$ cat src/rtl/udp_axis_32to8_pkg.sv
// Shared UDP framing constants and the last-word tkeep decoder.
package udp_axis_32to8_pkg;

  localparam int UDP_LEN_OFFSET = 4;
  localparam int UDP_HDR_BYTES  = 8;

  typedef enum logic {
    ST_IDLE,
    ST_SHIFT
  } state_t;

  typedef struct packed {
    logic       bad;
    logic [2:0] n;
  } keep_cnt_t;

  // Only MSB-aligned contiguous masks are legal; anything else sends a full word and is flagged.
  function automatic keep_cnt_t keep_to_cnt(input logic [3:0] keep);
    keep_cnt_t r;
    case (keep)
      4'b1111: r = '{bad: 1'b0, n: 3'd4};
      4'b1110: r = '{bad: 1'b0, n: 3'd3};
      4'b1100: r = '{bad: 1'b0, n: 3'd2};
      4'b1000: r = '{bad: 1'b0, n: 3'd1};
      default: r = '{bad: 1'b1, n: 3'd4};
    endcase
    return r;
  endfunction

endpackage

$ cat src/rtl/udp_axis_32to8.sv
// 32-bit to 8-bit AXIS serialiser, MSB byte first, with per-packet UDP length check.
// Latency: word accepted on cycle N shows its first byte on N+1; 1 byte/cycle sustained.
// Backpressure: one holding word; tready_out reopens combinationally on the last byte handshake.
module udp_axis_32to8
  import udp_axis_32to8_pkg::*;
#(
  parameter int LEN_OFFSET = UDP_LEN_OFFSET,
  parameter bit CHECK_LEN  = 1'b1
) (
  input  logic        clk,
  input  logic        reset_n,
  input  logic [31:0] axis_tdata_in,
  input  logic        axis_tvalid_in,
  input  logic        axis_tfirst_in,
  input  logic [3:0]  axis_tkeep_in,
  input  logic        axis_tlast_in,
  output logic        axis_tready_out,
  output logic [7:0]  udp_axis_tdata_out,
  output logic        udp_axis_tvalid_out,
  output logic        udp_axis_tlast_out,
  input  logic        udp_axis_tready_in,
  output logic [15:0] udp_length_out,
  output logic        udp_length_valid_out,
  output logic        len_err_out
);

  localparam logic [15:0] OFF_HI  = 16'(LEN_OFFSET);
  localparam logic [15:0] OFF_LO  = 16'(LEN_OFFSET + 1);
  localparam logic [15:0] MIN_LEN = 16'(LEN_OFFSET + 2);

  state_t      state, state_nxt;
  logic [31:0] hold_dat;
  logic [2:0]  hold_n;
  logic        hold_last;
  logic        hold_bad;
  logic [1:0]  byte_idx;
  keep_cnt_t   kc;

  logic in_hs, out_hs, last_byte, eop, mid_first;
  logic [15:0] byte_cnt, cnt_inc, hdr_len, hdr_nxt;
  logic        pkt_open;

  assign kc        = keep_to_cnt(axis_tkeep_in);
  assign last_byte = ({1'b0, byte_idx} == (hold_n - 3'd1));
  assign out_hs    = udp_axis_tvalid_out & udp_axis_tready_in;
  assign axis_tready_out = reset_n & ((state == ST_IDLE) | (out_hs & last_byte));
  assign in_hs     = axis_tvalid_in & axis_tready_out;

  assign udp_axis_tvalid_out = (state == ST_SHIFT);
  assign udp_axis_tlast_out  = udp_axis_tvalid_out & hold_last & last_byte;

  always_comb begin
    udp_axis_tdata_out = hold_dat[31:24];
    case (byte_idx)
      2'd0: udp_axis_tdata_out = hold_dat[31:24];
      2'd1: udp_axis_tdata_out = hold_dat[23:16];
      2'd2: udp_axis_tdata_out = hold_dat[15:8];
      2'd3: udp_axis_tdata_out = hold_dat[7:0];
      default: udp_axis_tdata_out = hold_dat[31:24];
    endcase
  end

  always_ff @(posedge clk or negedge reset_n) begin
    if (!reset_n) state <= ST_IDLE;
    else          state <= state_nxt;
  end

  always_comb begin
    state_nxt = state;
    case (state)
      ST_IDLE:  if (in_hs) state_nxt = ST_SHIFT;
      ST_SHIFT: if (out_hs && last_byte) state_nxt = in_hs ? ST_SHIFT : ST_IDLE;
      default:  state_nxt = ST_IDLE;
    endcase
  end

  always_ff @(posedge clk or negedge reset_n) begin
    if (!reset_n) begin
      hold_dat  <= '0;
      hold_n    <= 3'd4;
      hold_last <= 1'b0;
      hold_bad  <= 1'b0;
      byte_idx  <= '0;
    end else if (in_hs) begin
      hold_dat  <= axis_tdata_in;
      hold_last <= axis_tlast_in;
      hold_n    <= axis_tlast_in ? kc.n : 3'd4;
      hold_bad  <= axis_tlast_in & kc.bad;
      byte_idx  <= '0;
    end else if (out_hs && !last_byte) begin
      byte_idx  <= byte_idx + 2'd1;
    end
  end

  // Packet statistics: header length is picked off the output byte stream itself.
  assign cnt_inc   = (byte_cnt == 16'hFFFF) ? byte_cnt : byte_cnt + 16'd1;
  assign eop       = out_hs & udp_axis_tlast_out;
  assign mid_first = in_hs & axis_tfirst_in & pkt_open;

  always_comb begin
    hdr_nxt = hdr_len;
    if (out_hs && byte_cnt == OFF_HI) hdr_nxt[15:8] = udp_axis_tdata_out;
    if (out_hs && byte_cnt == OFF_LO) hdr_nxt[7:0]  = udp_axis_tdata_out;
  end

  always_ff @(posedge clk or negedge reset_n) begin
    if (!reset_n) begin
      byte_cnt             <= '0;
      hdr_len              <= '0;
      pkt_open             <= 1'b0;
      udp_length_out       <= '0;
      udp_length_valid_out <= 1'b0;
      len_err_out          <= 1'b0;
    end else begin
      udp_length_valid_out <= eop;
      len_err_out <= CHECK_LEN &&
                     ((eop && ((hdr_nxt != cnt_inc) || hold_bad || (cnt_inc < MIN_LEN))) ||
                      mid_first);
      if (eop) udp_length_out <= cnt_inc;
      if (in_hs) pkt_open <= ~axis_tlast_in;
      if (in_hs && axis_tfirst_in) begin
        byte_cnt <= '0;
        hdr_len  <= '0;
      end else if (eop) begin
        byte_cnt <= '0;
        hdr_len  <= '0;
      end else if (out_hs) begin
        byte_cnt <= cnt_inc;
        hdr_len  <= hdr_nxt;
      end
    end
  end

endmodule

$ cat config.mk
export PLATFORM = ihp-sg13g2
export DESIGN_NAME = udp_axis_32to8
export DESIGN_NICKNAME = d
export VERILOG_FILES = /design/src/rtl/udp_axis_32to8_pkg.sv /design/src/rtl/udp_axis_32to8.sv
export SDC_FILE = /design/constraint.sdc
export NUM_CORES = 1
export LEC_CHECK = 0
export BUFFER_PORTS_ARGS = -buffer_cell sg13g2_buf_4
export CAP_MARGIN = 25
export CORE_MARGIN = 22
export CORE_UTILIZATION = 53
export DETAILED_ROUTE_END_ITERATION = 7
export GPL_TIMING_DRIVEN = 0
export PLACE_DENSITY_LB_ADDON = 0.3
export SYNTH_ARGS = -nofsm -noshare
export SYNTH_HDL_FRONTEND = slang
export SYNTH_SLANG_ARGS = --single-unit
$ cat constraint.sdc
create_clock -name clk -period 5.3 [get_ports clk]
set_input_delay 1.06 -clock clk [delete_from_list [all_inputs] [get_ports clk]]
set_output_delay 1.06 -clock clk [all_outputs]
set_load 0.03 [all_outputs]
Yosys cells after proc, flatten, opt, wreduce, memory -nomap -nowiden. Cells that the tools add are included.

Reductions and logical operators: 13. Equality and inequality tests: 12. $lt $le $gt $ge: 1. Mux-type cells: 17. $add $sub $neg: 3. Bitwise gates (word level): 13.

Operators by type and width (count): 16-bit 2-to-1 mux (7); 16-bit by 3-bit equality test with 1-bit output, second input constant (2); 8-bit one-hot mux with 4 select lines (1); 16-bit by 1-bit adder with 16-bit output, second input constant (1); 16-bit equality test, second input constant (1); 4-bit equality test, second input constant (4); 16-bit by 3-bit < comparator with 1-bit output, second input constant (1); 8-bit 2-to-1 mux (2); 16-bit inequality test (1); 4-bit one-hot mux with 4 select lines (1); 1-bit bitwise AND (10); 1-bit logical AND (6); 2-bit equality test, second input constant (2); 2-bit 2-to-1 mux (2); 2-bit by 3-bit equality test with 1-bit output (1); 1-bit logical OR (3); 3-bit 2-to-1 mux (1); 3-bit nonzero test (1); 3-bit by 1-bit subtractor with 3-bit output, second input constant (1); 2-bit by 1-bit adder with 2-bit output, second input constant (1); 2-bit by 1-bit equality test with 1-bit output, second input constant (1); 2-bit logical NOT (1); 1-bit 2-to-1 mux (2); 1-bit inverter (2); other kinds (4) (4).

Input port bits: 42. Word-level logic and storage cells: 71. Bits in registers: 91. Output and inout port bits: 29.

Logic depth before layout (Yosys ltp).
Depth after elaboration: 9. Depth in mapped cells: 12. Mapped depth without buffers: 9.

Worst setup path after synthesis. No wires, ideal clock.

Path kind: input to output. Start point: input port udp_axis_tready_in. End point: output port axis_tready_out. Data required time: 4.240 ns. Path buffers: 0. Path slack: 2.875 ns. Arrival: 1.365 ns. Stages: 2. Cells stage by stage: a21oi_2 -> nor2_1.

Longest elaborated chain between the ends: 4.

RTL lines: start, declared (RTL line udp_axis_32to8.sv:21) `input logic udp_axis_tready_in,`; 1-bit bitwise AND (RTL line udp_axis_32to8.sv:45) `assign out_hs = udp_axis_tvalid_out & udp_axis_tready_in;`; 1-bit bitwise AND (RTL line udp_axis_32to8.sv:46) `assign axis_tready_out = reset_n & ((state == ST_IDLE) | (out_hs & last_byte));`; 1-bit bitwise OR (RTL line udp_axis_32to8.sv:46); 1-bit bitwise AND (RTL line udp_axis_32to8.sv:46); end, declared (RTL line udp_axis_32to8.sv:17) `output logic axis_tready_out,`.

No other way between the ends.

Worst setup path after layout.
Start point: input port reset_n. End point: output port axis_tready_out.

Longest elaborated chain between the ends: 1.

RTL lines: start, declared (RTL line udp_axis_32to8.sv:11) `input logic reset_n,`; 1-bit bitwise AND (RTL line udp_axis_32to8.sv:46).

No other way between the ends.

==> reports/qor.csv <==
metric;value;unit
grt_max_degree;17;
status;complete, but fails checks;
viasPerCell;6.639;
cp_max_fo;8;
ant_nets;0;
drt_iter0_drc;312;
required;4240;ps
overflow;0;
area.growth.synth_to_final;19.16;%
yosysWarnings;1;
critical_path_arrival;1930;ps
cts_tree;built;
max_stage_delay;240;ps
firstDrtPassIters;5;
hold_viol;0;
rsz0062_at_grt;no;
end_kind;output port;
synth_cells;502;
ys_seq_area_frac;0.4930;
drv_cap;0;
place_area;10360;um2
antenna_cells;0;
ctsHoldBuffers;0;
ys_top_cells_by_area;dfrbpq_1 49%, mux2_1 11%, o21ai_1 5.5%;
synth_cell_types;35;
worst_pin_slew;432.7;ps
rows;34;
synth.top_cells.by_count;91 x dfrbpq_1, 55 x o21ai_1, 53 x mux2_1;
fp.dieH;174.6;um
timing.rr.end;hdr_len[15]$_DFFE_PN0P_;
power;0.001567;W
clock-root-buffer;buf_4;
fin_tns_setup;0;ps
power_density;145.4;nW/um2
core_area;16720;um2
fanout_violations;1;
taps;0;
drc_errors;0;
path_delay_family;buffers and inverters;
cp-start-kind;input port;
io_pins;71;
vdd_ir_drop_max;2676;uV
fp.dieW;174.6;um
initial_core_util;0.5409;
clk_path_buf_depth;2;
vias;4216;
ys_dominant_reg_cell;dfrbpq_1;
h-tree-depth;4;
critical_path_class;input port to output port;
clkLatencyLatePin;340;ps
wl;19220;um
relSlewSlack;0.8274;
min_path_type;register to register;
synth-seq-cells;91;
die_area;30490;um2
fin_ws;2314;ps
cp_slowest_cell;buf_1;
syn-num-nets;544;
antenna_found_initial;0;
hpwlAfterDp;15240;um
cts_sinks;91;
worst_clock_skew;4.422;ps
crit_end;axis_tready_out;
clk_pin_slew_worst_paths;40;ps
layout-drive-gt1-share;0.1953;
postLayoutCoreUtil;0.6446;
synth_area;9043;um2
rrSetupSlack;2930;ps
synth.top_cell.area_share;0.4930;
fmax;334.9;MHz
worst-path-stages;6;
first_global_vias;4267;
reg2reg_depth;14;
crit_path_start;reset_n;
layout_min_cycle_time;2986;ps
io_buffers;70;
cts_resized;0;
r2r-start;byte_idx[1]$_DFFE_PN0P_;
nets;674;
synth.most_common_cell;dfrbpq_1;
syn_avg_cell_area;18.01;um2
dp_worst_setup_slack;2248;ps
grt_usage;0.08647;
grt_pass1_wl;29700;um
maxSlewViolCount;0;
fin_crit_sh;0.5635;
cts_setup_buffers;0;
crit_buf_inv;5;
synth_largest_area_cell;dfrbpq_1;
failed_checks;max-fanout violations;
leakage;441.9;nW
crit_chain;buf_4 > buf_1 > buf_1 > inv_1 > nor2_1 > buf_4;
gp_congestion;0.5366;
route.detailed.wl_per_inst;30.27;um
setup_violations;0;
cts_buffers;17;
stdcell_area;10780;um2
[where the power goes]
| group | internal (W) | switching (W) |
|---|---|---|
| clock network | 0.000231 | 0.000179 |
| logic | 0.000118 | 0.0000920 |
| registers | 0.000942 | 0.00000601 |
[state kept, by name, summed over array words and instances (netlist names), 2 cells and up]
register        cells
byte_idx            2
udp_length_out     16
byte_cnt           16
hdr_len            16
hold_dat           32
hold_n              3
[worst min-delay path, cell delays in order, from the launching register on]
cell      delay [ps]
dfrbpq_1         180
nand2_1           40
o21ai_1           40
[routing by layer]
layer | vias up | wire length (um) | global-route usage
Metal2 | 1934 | 9885 | 0.2211
Metal4 | 2 | 1086 | 0.002378
Metal5 | - | 3 | 0
Metal1 | 2105 | - | -
Metal3 | 175 | 8243 | 0.1330
[layout by cell type (no fill, tap or decap), types with 11 or more instances in the layout]
master    count
buf_8        16
nor2_1       36
buf_1        51
nand2_1      27
o21ai_1      55
a21oi_1      31
dfrbpq_1     91
nand3_1      12
xnor2_1      14
inv_1        46
a22oi_1      11
buf_2        15
mux2_1       53
buf_4        82
nor3_1       14
[cell type report]
cell class	count	area [um2]
clock buffers	17	391.9
plain buffers	36	368.3
inverters	43	237.7
flip-flops and latches	91	4458
fillers	819	5942
repair buffers	111	1314
multi-input cells	332	3979
clock inverters	5	27.22
[cell families after synthesis]
| kind of cell | after synthesis | synth area share |
|---|---|---|
| simple gates | 146 | 0.1511 |
| compound gates | 105 | 0.1115 |
| flops | 91 | 0.4930 |
| buf+inv | 79 | 0.06702 |
| mux | 63 | 0.1485 |
| xor+xnor | 18 | 0.02889 |
[through the flow]
stage                     hold WS, ps  instances
after global placement          279.6        572
after global routing            321.6        635
after CTS                       294.3        635
after floorplan                 263.0        502
final                           291.5        635
after detailed placement        283.8        613
[how the worst min path moves through the flow]
stage / end / startpoint / slack, ps / cells after the start
CTS: udp_length_out[7]$_DFFE_PN0P_ / udp_length_out[7]$_DFFE_PN0P_ / 290 / 2
detailed placement: udp_length_out[7]$_DFFE_PN0P_ / udp_length_out[7]$_DFFE_PN0P_ / 280 / 2
floorplan: hold_bad$_DFFE_PN0P_ / hold_bad$_DFFE_PN0P_ / 260 / 2
finish: udp_length_out[7]$_DFFE_PN0P_ / udp_length_out[7]$_DFFE_PN0P_ / 290 / 2
global route: udp_length_out[7]$_DFFE_PN0P_ / udp_length_out[7]$_DFFE_PN0P_ / 320 / 2
global placement: hdr_len[11]$_DFFE_PN0P_ / hdr_len[11]$_DFFE_PN0P_ / 280 / 2
Power figures use the tool's default switching activity.
